===== src/rtl/fht_io_pkg.sv =====
// fht_io_pkg
//   Shared definitions for the FHT host-side I/O block.
//   - FHT_* constants: bank address width, sample index width, sample width,
//     transform length and bank count for the 1024-point, 4-bank transform.
//   - state_t: I/O sequencer states (LOAD, START, WAIT_BUSY, WAIT_DONE, UNLOAD).
//   - bit_rev(): reverses a sample index over FHT_N_BIT bits.
package fht_io_pkg;

   localparam int FHT_A_BIT = 8;
   localparam int FHT_N_BIT = 10;
   localparam int FHT_D_BIT = 16;
   localparam int FHT_N     = 1 << FHT_N_BIT;
   localparam int FHT_BANKS = 4;

   typedef enum logic [2:0] {
      ST_LOAD      = 3'd0,
      ST_START     = 3'd1,
      ST_WAIT_BUSY = 3'd2,
      ST_WAIT_DONE = 3'd3,
      ST_UNLOAD    = 3'd4
   } state_t;

   function automatic logic [FHT_N_BIT-1:0] bit_rev(input logic [FHT_N_BIT-1:0] n);
      logic [FHT_N_BIT-1:0] r;
      for (int i = 0; i < FHT_N_BIT; i++) begin
         r[i] = n[FHT_N_BIT-1-i];
      end
      return r;
   endfunction

endpackage


===== src/rtl/fht_io_fifo2.sv =====
// fht_io_fifo2
//   Two-entry first-word-fall-through FIFO used as the result skid buffer.
//   Ports:
//     clk, rst_n : clock, asynchronous active-low reset
//     push, din  : write request and word (ignored when full without a pop)
//     pop        : read request (ignored when empty)
//     dout       : head word, valid while empty = 0
//     count      : occupancy 0..2
//     empty      : no word held
//   A push and a pop in the same cycle while full is accepted; count stays 2.
module fht_io_fifo2 #(
   parameter int W = 17
) (
   input  logic         clk,
   input  logic         rst_n,
   input  logic         push,
   input  logic         pop,
   input  logic [W-1:0] din,
   output logic [W-1:0] dout,
   output logic [1:0]   count,
   output logic         empty
);

   logic [W-1:0] mem [2];
   logic         wr_ptr;
   logic         rd_ptr;
   logic         push_ok;
   logic         pop_ok;

   assign empty   = (count == 2'd0);
   assign pop_ok  = pop & ~empty;
   // When full, the slot being written is the head being popped this cycle.
   assign push_ok = push & ((count != 2'd2) | pop_ok);
   assign dout    = mem[rd_ptr];

   always_ff @(posedge clk or negedge rst_n) begin
      if (!rst_n) begin
         mem[0] <= '0;
         mem[1] <= '0;
         wr_ptr <= 1'b0;
         rd_ptr <= 1'b0;
         count  <= 2'd0;
      end else begin
         if (push_ok) begin
            mem[wr_ptr] <= din;
            wr_ptr      <= ~wr_ptr;
         end
         if (pop_ok) begin
            rd_ptr <= ~rd_ptr;
         end
         count <= count + {1'b0, push_ok} - {1'b0, pop_ok};
      end
   end

endmodule


===== src/rtl/fht_io_control.sv =====
// fht_io_control
//   Host-side companion to the FHT controller. Loads N samples from an input
//   stream into 4 banks in bit-reversed order, starts the controller, waits
//   for it to finish, then reads the N results back in natural order onto an
//   output stream buffered by a 2-entry FIFO.
//   Ports:
//     iCLK, iRESET             : clock, asynchronous active-low reset
//     iDATA_IN/iVALID_IN/oREADY_IN : input sample stream (ready only in LOAD)
//     oDATA_OUT/oVALID_OUT/iREADY_OUT/oLAST_OUT : result stream, last on N-1
//     iFHT_RDY, oFHT_START     : controller ready level, one-cycle start pulse
//     oRAM_OWN                 : 1 while this block drives the bank ports
//     oADDR_WR/oDATA_WR/oWE    : registered bank write port, one-hot enable
//     oADDR_RD, iDATA_RD_0..3  : shared read address, per-bank read data
//                                (1-cycle registered RAM latency)
//     oBUSY                    : high outside LOAD
module fht_io_control
   import fht_io_pkg::*;
#(
   parameter int A_BIT = FHT_A_BIT,
   parameter int N_BIT = FHT_N_BIT,
   parameter int D_BIT = FHT_D_BIT
) (
   input  logic                 iCLK,
   input  logic                 iRESET,
   input  logic [D_BIT-1:0]     iDATA_IN,
   input  logic                 iVALID_IN,
   output logic                 oREADY_IN,
   output logic [D_BIT-1:0]     oDATA_OUT,
   output logic                 oVALID_OUT,
   input  logic                 iREADY_OUT,
   output logic                 oLAST_OUT,
   input  logic                 iFHT_RDY,
   output logic                 oFHT_START,
   output logic                 oRAM_OWN,
   output logic [A_BIT-1:0]     oADDR_WR,
   output logic [D_BIT-1:0]     oDATA_WR,
   output logic [FHT_BANKS-1:0] oWE,
   output logic [A_BIT-1:0]     oADDR_RD,
   input  logic [D_BIT-1:0]     iDATA_RD_0,
   input  logic [D_BIT-1:0]     iDATA_RD_1,
   input  logic [D_BIT-1:0]     iDATA_RD_2,
   input  logic [D_BIT-1:0]     iDATA_RD_3,
   output logic                 oBUSY
);

   localparam logic [N_BIT-1:0] LAST_IDX = N_BIT'(FHT_N - 1);

   state_t           state;
   logic [N_BIT-1:0] wr_cnt;
   logic [N_BIT-1:0] rd_cnt;
   logic [N_BIT-1:0] out_cnt;
   logic             rd_done;
   logic             vld_p1;
   logic [1:0]       bank_p1;
   logic             last_p1;
   logic             hs_in;
   logic             pop;
   logic             issue;
   logic [N_BIT-1:0] rev;
   logic [2:0]       occ;
   logic [D_BIT-1:0] rd_word;
   logic [D_BIT:0]   fifo_dout;
   logic [1:0]       fifo_count;
   logic             fifo_empty;

   assign oREADY_IN = (state == ST_LOAD);
   assign oBUSY     = (state != ST_LOAD);
   assign oRAM_OWN  = (state == ST_LOAD) || (state == ST_UNLOAD);
   assign hs_in     = iVALID_IN & oREADY_IN;
   assign rev       = bit_rev(wr_cnt);

   // The read address comes straight from the counter so the registered RAM
   // returns data the cycle after the issue decision.
   assign oADDR_RD  = rd_cnt[N_BIT-1:2];

   assign oVALID_OUT = ~fifo_empty;
   assign oDATA_OUT  = fifo_dout[D_BIT-1:0];
   assign oLAST_OUT  = fifo_dout[D_BIT] & ~fifo_empty;
   assign pop        = oVALID_OUT & iREADY_OUT;

   // Occupancy counts the word still in flight from the RAM so the FIFO can
   // never be pushed past two entries, while a same-cycle pop frees a slot.
   assign occ   = {1'b0, fifo_count} + {2'b00, vld_p1};
   assign issue = (state == ST_UNLOAD) && !rd_done && (occ < (3'd2 + {2'b00, pop}));

   always_comb begin
      rd_word = iDATA_RD_0;
      unique case (bank_p1)
         2'd0:    rd_word = iDATA_RD_0;
         2'd1:    rd_word = iDATA_RD_1;
         2'd2:    rd_word = iDATA_RD_2;
         default: rd_word = iDATA_RD_3;
      endcase
   end

   always_ff @(posedge iCLK or negedge iRESET) begin
      if (!iRESET) begin
         state      <= ST_LOAD;
         wr_cnt     <= '0;
         rd_cnt     <= '0;
         out_cnt    <= '0;
         rd_done    <= 1'b0;
         vld_p1     <= 1'b0;
         bank_p1    <= 2'd0;
         last_p1    <= 1'b0;
         oFHT_START <= 1'b0;
         oWE        <= '0;
         oADDR_WR   <= '0;
         oDATA_WR   <= '0;
      end else begin
         oFHT_START <= 1'b0;
         oWE        <= '0;
         vld_p1     <= 1'b0;

         // write stage: bit-reversed placement, bank from the low reversed bits
         if (hs_in) begin
            oWE      <= FHT_BANKS'(1) << rev[1:0];
            oADDR_WR <= rev[N_BIT-1:2];
            oDATA_WR <= iDATA_IN;
            wr_cnt   <= wr_cnt + 1'b1;
         end

         // read stage p1: remember which bank answers next cycle
         if (issue) begin
            vld_p1  <= 1'b1;
            bank_p1 <= rd_cnt[1:0];
            last_p1 <= (rd_cnt == LAST_IDX);
            rd_cnt  <= rd_cnt + 1'b1;
            if (rd_cnt == LAST_IDX) begin
               rd_done <= 1'b1;
            end
         end

         if (pop) begin
            out_cnt <= out_cnt + 1'b1;
         end

         case (state)
            ST_LOAD: begin
               if (hs_in && (wr_cnt == LAST_IDX)) begin
                  state      <= ST_START;
                  oFHT_START <= 1'b1;
               end
            end
            ST_START: begin
               state <= ST_WAIT_BUSY;
            end
            // Wait for the controller to drop ready first so a level that is
            // still high from before the start cannot skip the transform.
            ST_WAIT_BUSY: begin
               if (!iFHT_RDY) begin
                  state <= ST_WAIT_DONE;
               end
            end
            ST_WAIT_DONE: begin
               if (iFHT_RDY) begin
                  state <= ST_UNLOAD;
               end
            end
            ST_UNLOAD: begin
               if (pop && (out_cnt == LAST_IDX)) begin
                  state   <= ST_LOAD;
                  rd_done <= 1'b0;
               end
            end
            default: begin
               state <= ST_LOAD;
            end
         endcase
      end
   end

   fht_io_fifo2 #(
      .W (D_BIT + 1)
   ) u_fifo (
      .clk   (iCLK),
      .rst_n (iRESET),
      .push  (vld_p1),
      .pop   (pop),
      .din   ({last_p1, rd_word}),
      .dout  (fifo_dout),
      .count (fifo_count),
      .empty (fifo_empty)
   );

endmodule


===== config.mk =====
export PLATFORM = asap7
export DESIGN_NAME = fht_io_control
export DESIGN_NICKNAME = d
export VERILOG_FILES = /design/src/rtl/fht_io_pkg.sv /design/src/rtl/fht_io_fifo2.sv /design/src/rtl/fht_io_control.sv
export SDC_FILE = /design/constraint.sdc
export NUM_CORES = 1
export LEC_CHECK = 0
export BUFFER_PORTS_ARGS = -buffer_cell BUFx2_ASAP7_75t_R
export CORE_MARGIN = 1
export CORE_UTILIZATION = 60
export CORNER = WC
export CTS_BUF_LIST = BUFx2_ASAP7_75t_R
export DETAILED_ROUTE_END_ITERATION = 16
export GPL_TIMING_DRIVEN = 0
export PLACE_DENSITY_LB_ADDON = 0.08
export SYNTH_ARGS = -nofsm -noshare
export SYNTH_HDL_FRONTEND = slang
export SYNTH_SLANG_ARGS = --single-unit

===== constraint.sdc =====
# times in ps, capacitances in fF
create_clock -name iCLK -period 580 [get_ports iCLK]
set_clock_uncertainty 5 [all_clocks]
set_input_delay 87 -clock iCLK [delete_from_list [all_inputs] [get_ports iCLK]]
set_output_delay 87 -clock iCLK [all_outputs]
set_load 1 [all_outputs]

Word level (Yosys, flattened, before mapping)
Cells that the tools add are included.
{"block": "word_totals", "reg_bits": 105, "out_inout_bits": 58, "wordCells": 86}
{"block": "classes", "n_reduce_logical": 12, "n_addsub": 7, "n_eq_ne": 14, "n_lt_le_gt_ge": 4, "n_shift": 1, "n_bitwise": 11, "n_mux": 20}
{"cell": "$mux 17", "n": 4}
{"cell": "$pmux 16 s3", "n": 1}
{"cell": "$bwmux 34", "n": 1}
{"cell": "$add 10x1->10 const B", "n": 3}
{"cell": "$eq 10x10->1 const B", "n": 3}
{"cell": "$demux 17 s1", "n": 1}
{"cell": "$pmux 3 s5", "n": 1}
{"cell": "$mux 3", "n": 4}
{"cell": "$mux 1", "n": 7}
{"cell": "$eq 3x2->1 const B", "n": 2}
{"cell": "$ne 2x2->1 const B", "n": 3}
{"cell": "$and 1x1->1", "n": 5}
{"cell": "$logic_and 1x1->1", "n": 5}
{"cell": "$ge 2x2->1 const B", "n": 2}
{"cell": "$logic_not 2->1", "n": 2}
{"cell": "$mux 4", "n": 1}
{"cell": "$ne 2x1->1 const B", "n": 2}
{"cell": "$not 1->2", "n": 2}
{"cell": "$reduce_and 4->1", "n": 1}
{"cell": "$shl 1x2->4 const A", "n": 1}
{"cell": "$add 2x1->3", "n": 1}
{"cell": "$add 2x1->3 const A", "n": 1}
{"cell": "$eq 3x1->1 const B", "n": 1}
{"cell": "$eq 3x3->1 const B", "n": 1}
{"cell": "12 further kinds", "n": 14}

Depth between registers and ports, before layout
Gate-level depths: netlist of the first run.
{"block": "depth", "word_depth": 9, "mapped_depth": 7, "depth_no_buf": 6}

Hierarchy
From an unflattened synthesis of the first run, not the netlist that was laid out.
{"block": "hier_totals", "cells_unflattened": 596, "hier_area_um2": 82.377}
{"mod": "fht_io_control", "cells_each": 402, "area_per_inst_um2": 54.194, "instances": 1}
{"mod": "fht_io_fifo2", "cells_each": 194, "area_per_inst_um2": 28.183, "instances": 1}

Worst setup path before layout of the first run
Ideal clock, no wire load.
{"block": "synth_path", "kind": "register -> register", "start": "register u_fifo.count[1]", "end": "register out_cnt[6]", "path_slack_ps": 164.1, "setup_time_ps": 34.2, "path_stages_with_launch": 7, "t_arrival_ps": 376.7, "period_less_slack_ps": 415.9, "cell_sequence": "DFFASRHQNx1 > BUFx6f > AND2x4 > OR5x1 > BUFx6f > OR4x1 > XOR2x2"}
{"block": "synth_via", "elab_chain_cells": 3}
{"item": "from (decl)", "line_no": "fht_io_fifo2.sv:20", "source": "output logic [1:0] count,"}
{"item": "from (signal assigned)", "line_no": "fht_io_fifo2.sv:51", "source": "count <= count + {1'b0, push_ok} - {1'b0, pop_ok};"}
{"item": "$logic_not 2->1", "line_no": "fht_io_fifo2.sv:30", "source": "assign empty = (count == 2'd0);"}
{"item": "$not 1->1", "line_no": "fht_io_control.sv:76", "source": "assign oVALID_OUT = ~fifo_empty;"}
{"item": "$and 1x1->1", "line_no": "fht_io_control.sv:79", "source": "assign pop = oVALID_OUT & iREADY_OUT;"}
{"item": "to (signal assigned)", "line_no": "fht_io_control.sv:135", "source": "out_cnt <= out_cnt + 1'b1;"}
{"item": "to (decl)", "line_no": "fht_io_control.sv:51", "source": "logic [N_BIT-1:0] out_cnt;"}
No other way between the ends.
A chain may end at the register's enable or synchronous reset.

Worst setup path after layout of the first run
{"block": "layout_path", "start": "register u_fifo.rd_ptr", "end": "output oDATA_OUT[2]"}
{"block": "layout_via", "elab_chain_cells": 4}
{"item": "from (decl)", "line_no": "fht_io_fifo2.sv:26", "source": "logic rd_ptr;"}
{"item": "from (signal assigned)", "line_no": "fht_io_fifo2.sv:49", "source": "rd_ptr <= ~rd_ptr;"}
{"item": "$not 1->2 (not written as such)", "line_no": "fht_io_fifo2.sv:34", "source": "assign dout = mem[rd_ptr];"}
{"item": "$mux 17 (not written as such) (3 in series)", "line_no": "fht_io_fifo2.sv:34"}
{"item": "to (decl)", "line_no": "fht_io_control.sv:28", "source": "output logic [D_BIT-1:0] oDATA_OUT,"}
No other way between the ends. The select of a mux whose other input is x is not followed.

==> run_results.csv, run 1 <==
group,metric,value,unit
critical_path,r2r-start,"vld_p1$_DFF_PN0_",
detailed_routing,drc_errors,0,
synthesis,syn_inst,598,
timing,rsz0062_at_grt,"false",
min_path,hold_class,"in -> reg",
timing,period_minus_slack,517,ps
critical_path,r2r-end,"u_fifo.mem[27]$_DFFE_PN0P_",
global_routing,grt_usage,0.110,
run,max_cap_viol_count,0,
synthesis,synth_area,83.3,um^2
pwr,internal-power,0.000482,W
min_path,hold_depth,3,
pwr,p_per_area,7690,nW/um^2
global_routing,grt-ovfl-total,0,
pwr,irDropWorstVdd,3160,uV
detailed_routing,dr.pass1.iters,3,
cells_and_area,fin_util,0.755,
synthesis,yosysWarnings,1,
timing,tns,0,ps
cells_and_area,final_layout_size_suffix_gt1_frac,0.377,
floorplan,fp.dieArea,190,um^2
critical_path,slowest_stage,"DFFASRHQNx1",
cells_and_area,fill_cells,746,
pwr,power,0.000790,W
placed_design,io_buffers,141,
floorplan,coreArea,136,um^2
cells_and_area,area_growth,23.3,%
pwr,seq_power_share,0.372,
pwr,pwr-share-clk,0.083,
cts,clock_sinks,105,
detailed_routing,first_iter_violations,167,
cells_and_area,final_area,103,um^2
timing,clock.fmax,1.93,GHz
status,status,"completed",
placed_design,dpl.hpwl,1.31,mm
critical_path,cp_top_family,"buffers and inverters",
min_path,min_from,"iDATA_IN[2]",
critical_path,cp.arrival,425,ps
cts,clkTransAtPathRegs,72,ps
floorplan,die_h,13.8,um
detailed_routing,detail-route-antenna-nets,0,
critical_path,max_stage_delay,99,ps
cts,cts_buffers,9,
placed_design,globalplace.congestion,0.564,
timing,worst_pin_slew,149,ps
pwr,p_sw,0.000307,W
synthesis,synthMostInstantiatedCell,"DFFASRHQNx1",
detailed_routing,vias_per_cell,6.47,
synthesis,synth_top_area_frac,0.478,
cells_and_area,multi_input_area,35.4,um^2
synthesis,synthTopCellsByArea,"DFFASRHQNx1 48%, AO21x1 7.0%, OA21x2 5.4%",
critical_path,rrSetupSlack,124,ps
critical_path,cp_cell_sequence,"BUFx2 -> BUFx2 -> NAND2x1 -> OA21x2 -> BUFx2",
critical_path,critPathRequiredTime,488,ps
timing,hold_viol,0,
cts,cts_buffer_depth,2,
detailed_routing,routed_wl,1.67,mm
cts,cts_tree,"done",
critical_path,crit_path_frequent_cell,"BUFx2",
cts,h-tree-depth,3,
cells_and_area,ff_latch_area,39.8,um^2
floorplan,fp-row-count,43,
synthesis,async_flop_share,1.00,
synthesis,synthFlopType,"DFFASRHQNx1",
detailed_routing,routedWlPerCell,1.76,um
pwr,leakagePower,922,nW
synthesis,synth_common_cells,"105 x DFFASRHQNx1, 101 x INVx1, 67 x AO21x1",
cts,cts_setup_buffers,0,
cells_and_area,antenna_cells,0,
global_routing,grt_max_degree,47,
pwr,swShare,0.389,
timing,max-slew-margin-rel,0.534,
synthesis,syn_avg_cell_area,0.139,um^2
detailed_routing,via_count,6140,
synthesis,synth.largest_area_cell,"DFFASRHQNx1",
critical_path,crit_type,"reg -> out",
synthesis,seq_area_frac_synth,0.478,
critical_path,cp.buffers_inverters,3,
timing,slew_violations,0,
cells_and_area,nets,945,
floorplan,start_util,0.612,
floorplan,io_pins,143,
timing,fin_crit_sh,0.891,
floorplan,die_w,13.8,um
critical_path,path_max_fanout,10,
critical_path,crit_path_end_kind,"primary output",
global_routing,grt_pass1_vias,6061,
cts,clk_latency,106,ps
synthesis,synthDistinctLibCells,31,
placed_design,place_area,101,um^2
timing,final-setup-viol-count,0,
critical_path,critPathLaunchType,"register",
min_path,hold_end,"oDATA_WR[2]$_DFFE_PN0P_",
cts,root_buffer,"BUFx2",
global_routing,grt_pass1_wl,2.75,mm
pwr,pwr-share-comb,0.545,
synthesis,ys_ff_latch,105,
critical_path,r2r_cells,5,
[layout by cell type, fill, tap and decap left out, types with 13 or more instances in the layout]
cell type      n
BUFx2        193
DFFASRHQNx1  105
INVx1        101
TIEHIx1      105
AND2x2        22
OR3x1         17
OAI21x1       20
OA211x2       20
OA21x2        44
NAND2x1       45
AOI21x1       22
XNOR2x2       14
AO21x1        67
OR4x1         13
NOR2x1        24
[power by group through the flow]
stage	clock network [W]	registers, W	logic (W)
after floorplan	0	0.000292	0.000340
after global placement	0	0.000297	0.000421
after detailed placement	0	0.000299	0.000430
after CTS	0.0000664	0.000294	0.000432
after global routing	0.0000715	0.000298	0.000452
final	0.0000654	0.000294	0.000431
[worst max-delay path by stage]
stage                              start  cells past startpoint                          to
3_5_place_dp            vld_p1$_DFF_PN0_                      5  u_fifo.mem[27]$_DFFE_PN0P_
2_1_floorplan  u_fifo.count[1]$_DFF_PN0_                      6      out_cnt[6]$_DFFE_PN0P_
5_1_grt        u_fifo.rd_ptr$_DFFE_PN0P_                      5                oDATA_OUT[6]
4_1_cts        u_fifo.rd_ptr$_DFFE_PN0P_                      5                oDATA_OUT[2]
6_report       u_fifo.rd_ptr$_DFFE_PN0P_                      5                oDATA_OUT[2]
3_3_place_gp        state[2]$_DFFE_PN0P_                      6       wr_cnt[4]$_DFFE_PN0P_
[worst register-to-register path: stages (launching register included)]
cell,delay (ps)
DFFASRHQNx1,136
INVx1,40
OA31x2,78
NAND2x2,52
BUFx2,78
OAI21x1,35
[per-layer routing]
metal	wire length [um]	track usage	up-vias
M1	-	-	2337
M2	577	0.241	3284
M3	828	0.223	416
M4	168	0.0269	103
M5	100	0.0499	0
M6	0	0	0
M7	0	0	-
[registers in the layout (all words and copies together), names as in the netlist]
| name | flops |
|---|---|
| u_fifo.mem | 34 |
| u_fifo.rd_ptr | 1 |
| out_cnt | 10 |
| u_fifo.wr_ptr | 1 |
| rd_cnt | 10 |
| bank_p1 | 2 |
| u_fifo.count | 2 |
| last_p1 | 1 |
| oADDR_WR | 8 |
| vld_p1 | 1 |
| oWE | 4 |
| oFHT_START | 1 |
| oDATA_WR | 16 |
| state | 3 |
| rd_done | 1 |
| wr_cnt | 10 |
[layout make-up]
type,count,share of cell area
Sequential cell,105,0.387
Multi-Input combinational cell,344,0.345
Timing Repair Buffer,147,0.111
Inverter,104,0.0447
Tie cell,105,0.0447
Buffer,44,0.0336
Tap cell,86,0.0244
Clock buffer,10,0.00710
Clock inverter,4,0.00255
[timing repair]
item | CTS | global route
endpoints found under the hold margin | 22 | 28
hold buffers | 2 | 2
resized for setup | 0 | 0
[cell families after synthesis]
family | share of synthesized area
buf+inv | 0.0966
xor+xnor | 0.0502
compound gates | 0.218
simple gates | 0.157
other cells | 0.000525
flops | 0.478
[per-stage QoR]
stage	instances	setup WS (ps)	hold slack, ps
after floorplan	702	164	53.8
final	949	63.1	15.9
after CTS	947	55.6	1.12
after detailed placement	931	144	80.2
after global placement	929	148	79.6
after global routing	949	35.6	0.815
(Power assumes the default switching activity.)
==> inputs of run 2 (changes only) <==
--- a/config.mk
+++ b/config.mk
@@ -6,8 +6,10 @@
 export NUM_CORES = 1
 export LEC_CHECK = 0
 export BUFFER_PORTS_ARGS = -buffer_cell BUFx2_ASAP7_75t_R
+export CELL_PAD_IN_SITES_DETAIL_PLACEMENT = 0
+export CELL_PAD_IN_SITES_GLOBAL_PLACEMENT = 1
 export CORE_MARGIN = 1
-export CORE_UTILIZATION = 60
+export CORE_UTILIZATION = 48
 export CORNER = WC
 export CTS_BUF_LIST = BUFx2_ASAP7_75t_R
 export DETAILED_ROUTE_END_ITERATION = 16
==> run 2 against run 1 <==
Flip-flop and latch count unchanged. Non-clock buffer count up 13. Die area up 21%. Combinational power about the same. Cell count up 2.6%. Utilization down 14 points. Sequential share of layout area down 0.71 points. Worst hold slack worse by 3.1 ps. Critical path type unchanged. Largest power group unchanged.
==> run_results.csv, run 2 (synthesis gave the netlist of run 1 again) <==
group,metric,value,unit
cells_and_area,largest-register,"u_fifo.mem",
cells_and_area,largest_reg_flops,34,
cts,cts_resized,0,
cells_and_area,final_layout_size_suffix_gt1_frac,0.387,
timing,clock.fmax,1.91,GHz
cells_and_area,nets,958,
cts,cts_buffers,9,
cells_and_area,antenna_cells,0,
global_routing,grt_pass1_wl,2.88,mm
global_routing,grt_pass1_vias,5985,
detailed_routing,routedWlPerCell,1.86,um
cts,h-tree-depth,3,
critical_path,cp.arrival,431,ps
timing,final-setup-viol-count,0,
placed_design,io_buffers,141,
floorplan,die_h,15.2,um
pwr,p_per_area,7680,nW/um^2
min_path,hold_class,"in -> reg",
cells_and_area,final_cell_mix,"207 x BUFx2, 105 x DFFASRHQNx1, 105 x TIEHIx1",
floorplan,coreArea,170,um^2
timing,hold_slack,12.8,ps
global_routing,grt_usage,0.0981,
cells_and_area,layout_commonest_cell,"BUFx2",
critical_path,path_max_fanout,10,
floorplan,fp-row-count,48,
cells_and_area,area_growth,25.6,%
timing,period_minus_slack,523,ps
placed_design,dpl.hpwl,1.40,mm
floorplan,fp.dieArea,230,um^2
detailed_routing,routed_wl,1.81,mm
detailed_routing,vias_per_cell,6.38,
detailed_routing,wl_m2,657,um
timing,fin_crit_sh,0.901,
cts,clock_sinks,105,
timing,hold_viol,0,
cts,root_buffer,"BUFx2",
detailed_routing,drc_errors,0,
run,max_cap_viol_count,0,
detailed_routing,via_count,6210,
detailed_routing,detail-route-antenna-nets,0,
floorplan,io_pins,143,
timing,max-slew-margin-rel,0.245,
critical_path,critPathRequiredTime,488,ps
pwr,leakagePower,939,nW
global_routing,grt_max_degree,45,
timing,worst_pin_slew,241,ps
timing,rsz0062_at_grt,"false",
placed_design,globalplace.congestion,0.564,
detailed_routing,dr.pass1.iters,2,
cells_and_area,top_regs,"u_fifo.mem: 34 flops, oDATA_WR: 16 flops",
cts,clkTransAtPathRegs,79,ps
critical_path,critPathLaunchType,"register",
pwr,irDropWorstVdd,1920,uV
critical_path,crit_path_end_kind,"primary output",
cells_and_area,fin_util,0.615,
detailed_routing,route.m3.wl,881,um
cts,clk_latency,113,ps
detailed_routing,first_iter_violations,138,
timing,tns,0,ps
critical_path,crit_type,"reg -> out",
floorplan,start_util,0.490,
status,status,"completed",
cts,cts_buffer_depth,2,
global_routing,grt-ovfl-total,0,
timing,slew_violations,0,
cts,cts_tree,"done",
floorplan,die_w,15.2,um
detailed_routing,m4_wirelength,163,um
## run 2: repair_timing
item,CTS,global route
hold buffers,3,14
hold endpoints to repair,35,19
setup endpoints to repair,0,0
setup buffers,0,0
## run 2: final cells by class
class	count	area, um^2
multi-input combinational	344	35.4
clock inverter	5	0.875
tie	105	4.59
fill	940	65.4
tap	96	2.80
clock buffer	11	0.802
timing repair buffer	160	12.3
inverter	104	4.59
buffer	44	3.46
sequential	105	39.8
## run 2: path summary, 6_finish.rpt
check                                          start                         end  slack (ps)  cells past startpoint
max in group asynchronous                     iRESET        state[0]$_DFFE_PN0P_         414                      4
setup / recovery           u_fifo.rd_ptr$_DFFE_PN0P_                oDATA_OUT[2]          57                      5
hold / removal                          iDATA_IN[11]    oDATA_WR[11]$_DFFE_PN0P_          13                      3
hold reg to reg                rd_cnt[9]$_DFFE_PN0P_       rd_cnt[9]$_DFFE_PN0P_          79                      1
setup reg to reg                    vld_p1$_DFF_PN0_  u_fifo.mem[28]$_DFFE_PN0P_         118                      5
min in group asynchronous                     iRESET      bank_p1[0]$_DFFE_PN0P_          31                      4
## run 2: per-stage QoR
stage	instances	total power, W	cell area [um^2]	setup WS, ps
final	974	0.000804	105	57.3
after global routing	974	0.000839	105	31.6
after CTS	960	0.000806	104	50.6
after detailed placement	941	0.000731	102	139
after global placement	939	0.000723	101	144
after floorplan	702	0.000632	87.9	164
## run 2: critical path, stage by stage (launching register included)
cell and delay (ps):
DFFASRHQNx1 101, BUFx2 52, BUFx2 68, NAND2x1 33, OA21x2 37, BUFx2 28
## run 2: where the power goes
group          switching, W   total, W  internal [W]
Sequential        0.0000461   0.000294      0.000248
Combinational      0.000212   0.000433      0.000220
Clock             0.0000577  0.0000773     0.0000195
## run 2: metal layers
layer,share of wire,up-vias,global-route usage
M7,0,-,0
M6,0,0,0
M5,0.061,0,0.0452
M4,0.090,104,0.0259
M3,0.49,361,0.190
M2,0.36,3380,0.222
M1,-,2365,-
==> inputs of run 3 (changes only) <==
--- a/config.mk
+++ b/config.mk
@@ -15,6 +15,9 @@
 export DETAILED_ROUTE_END_ITERATION = 16
 export GPL_TIMING_DRIVEN = 0
 export PLACE_DENSITY_LB_ADDON = 0.08
+export RECOVER_POWER = 25
 export SYNTH_ARGS = -nofsm -noshare
 export SYNTH_HDL_FRONTEND = slang
+export SYNTH_HIERARCHICAL = 1
+export SYNTH_MINIMUM_KEEP_SIZE = 0
 export SYNTH_SLANG_ARGS = --single-unit
==> run 3 against run 2 <==
Synthesized area shrank 1.1%. Global-route usage shrank 0.98 points. Worst setup slack lost 23 ps. Critical endpoint is now out_cnt[9]$_DFFE_PN0P_. Count of clock-buffer cells in the layout shrank 2. Sequential power shrank 6.8%. Die area shrank 0.99%. Flip-flop and latch count is the same. Combinational power shrank 20%. Cell count shrank 0.21%. Register-to-register slack lost 84 ps. Clock power shrank 8.5%. First-iteration DRC count shrank 35%.
==> run_results.csv, run 3 <==
group,metric,value,unit
synthesis,syn_avg_cell_area,0.138,um^2
cts,h-tree-depth,3,
global_routing,grt_pass1_wl,2.64,mm
critical_path,critPathRequiredTime,657,ps
detailed_routing,via_count,5941,
timing,max-slew-margin-rel,0.172,
synthesis,syn_inst,596,
cts,root_buffer,"BUFx2",
critical_path,rrSetupSlack,34,ps
cts,cts_setup_buffers,0,
cells_and_area,final_layout_size_suffix_gt1_frac,0.429,
timing,rsz0062_at_grt,"false",
floorplan,start_util,0.486,
floorplan,io_pins,143,
detailed_routing,routed_wl,1.62,mm
synthesis,ys_ff_latch,105,
placed_design,dpl.hpwl,1.24,mm
global_routing,grt_max_degree,40,
cells_and_area,largest_reg_flops,34,
timing,worst_pin_slew,265,ps
timing,final-setup-viol-count,0,
timing,period_minus_slack,546,ps
detailed_routing,vias_per_cell,6.11,
cts,cts_buffer_depth,2,
cts,cts_buffers,9,
synthesis,synthDistinctLibCells,30,
floorplan,coreArea,169,um^2
timing,hold_viol,0,
synthesis,synthMostInstantiatedCell,"DFFASRHQNx1",
synthesis,synth.largest_area_cell,"DFFASRHQNx1",
pwr,power,0.000692,W
pwr,leakagePower,1020,nW
run,max_cap_viol_count,0,
cells_and_area,antenna_cells,0,
floorplan,die_h,15.1,um
global_routing,grt_pass1_vias,5562,
critical_path,crit_type,"reg -> reg",
critical_path,cp.arrival,623,ps
cts,clock_sinks,105,
cells_and_area,layout_commonest_cell,"BUFx2",
cells_and_area,top_regs,"u_fifo/mem: 34 flops, oDATA_WR: 16 flops",
timing,tns,0,ps
cells_and_area,fill_cells,958,
cts,cts_tree,"done",
cts,clkTransAtPathRegs,77,ps
status,status,"completed",
global_routing,grt_usage,0.0883,
placed_design,globalplace.congestion,0.555,
cells_and_area,largest-register,"u_fifo/mem",
timing,fin_crit_sh,0.941,
critical_path,critPathLaunchType,"register",
synthesis,yosysWarnings,33,
placed_design,io_buffers,141,
global_routing,grt-ovfl-total,0,
floorplan,fp-row-count,48,
synthesis,async_flop_share,1.00,
detailed_routing,first_iter_violations,90,
min_path,hold_class,"in -> reg",
timing,clock.fmax,1.83,GHz
synthesis,synthTopCellsByArea,"DFFASRHQNx1 48%, OA21x2 7.7%, NAND2x1 6.7%",
cts,clk_latency,108,ps
cells_and_area,area_growth,24.6,%
floorplan,fp.dieArea,228,um^2
critical_path,path_max_fanout,5,
pwr,p_per_area,6740,nW/um^2
critical_path,crit_path_end_kind,"register",
synthesis,synthFlopType,"DFFASRHQNx1",
detailed_routing,dr.pass1.iters,3,
timing,slew_violations,0,
cells_and_area,nets,957,
synthesis,seq_area_frac_synth,0.483,
synthesis,synth_common_cells,"105 x DFFASRHQNx1, 100 x INVx1, 63 x NAND2x1",
cells_and_area,final_cell_mix,"205 x BUFx2, 105 x DFFASRHQNx1, 105 x TIEHIx1",
pwr,irDropWorstVdd,1770,uV
detailed_routing,drc_errors,0,
detailed_routing,routedWlPerCell,1.67,um
synthesis,synth_top_area_frac,0.483,
floorplan,die_w,15.1,um
synthesis,synth_area,82.4,um^2
detailed_routing,detail-route-antenna-nets,0,
run 3: power by group:
group,switching (W),internal (W)
sequential,0.0000394,0.000234
combinational,0.000157,0.000189
clock,0.0000545,0.0000162
total,0.000251,0.000440
run 3: per-stage QoR:
step | hold slack [ps] | util | cell area, um^2 | setup slack (ps) | cells
floorplan | 53.8 | - | 86.9 | 67.3 | 699
global placement | 78.9 | 0.590 | 100 | 52.6 | 936
detailed placement | 79.8 | 0.594 | 101 | 50.3 | 938
CTS | 0.00576 | 0.603 | 102 | 35.4 | 957
global route | -0.326 | 0.606 | 103 | 26.3 | 972
finish | 12.0 | 0.606 | 103 | 34.2 | 972
run 3: cells by family (layout without fill, tap and decap cells):
| group | after synthesis | in the layout | share of synthesized area |
|---|---|---|---|
| AO/OA/AOI/OAI | 145 | 145 | 0.180 |
| AND/OR/NAND/NOR | 173 | 173 | 0.189 |
| buffers and inverters | 144 | 321 | 0.0942 |
| XOR/XNOR | 27 | 27 | 0.0526 |
| other | 2 | 105 | 0.00106 |
| flip-flops | 105 | 105 | 0.483 |
run 3: path summary, 6_finish.rpt:
path                       cells after the start                 startpoint                        end
min in group asynchronous                      4                     iRESET    oADDR_WR[3]$_DFFE_PN0P_
min                                            3                iDATA_IN[3]    oDATA_WR[3]$_DFFE_PN0P_
max reg2reg                                    5  u_fifo/count[0]$_DFF_PN0_     out_cnt[9]$_DFFE_PN0P_
max                                            5  u_fifo/count[0]$_DFF_PN0_     out_cnt[9]$_DFFE_PN0P_
min reg2reg                                    1        last_p1$_DFFE_PN0P_        last_p1$_DFFE_PN0P_
max in group asynchronous                      4                     iRESET  u_fifo/mem[9]$_DFFE_PN0P_
run 3: critical path: stages, from the launching register on:
cell and delay (ps):
DFFASRHQNx1 138, AND2x2 56, OR5x2 99, OR5x2 108, OR3x1 59, XOR2x2 53
run 3: per-layer routing:
metal	GRT usage	wire length (um)	vias up
M1	-	-	2349
M3	0.174	770	341
M2	0.193	608	3194
M4	0.0412	196	57
M7	0	0	-
M6	0	0	0
M5	0.0261	45	0
run 3: layout make-up:
cell class / instances / area [um^2] / share of cell area
Multi-Input combinational cell: 345 / 34.7 / 0.338
Inverter: 103 / 4.56 / 0.0445
Tap cell: 96 / 2.80 / 0.0273
Buffer: 41 / 3.19 / 0.0311
Sequential cell: 105 / 39.8 / 0.388
Clock inverter: 6 / 0.452 / 0.00440
Clock buffer: 9 / 0.656 / 0.00639
Tie cell: 105 / 4.59 / 0.0448
Timing Repair Buffer: 162 / 11.8 / 0.115
run 3: timing repair:
action / in CTS / in global routing
hold buffers: 4 / 15
hold endpoints to repair: 30 / 32
gates resized for setup: 0 / 0
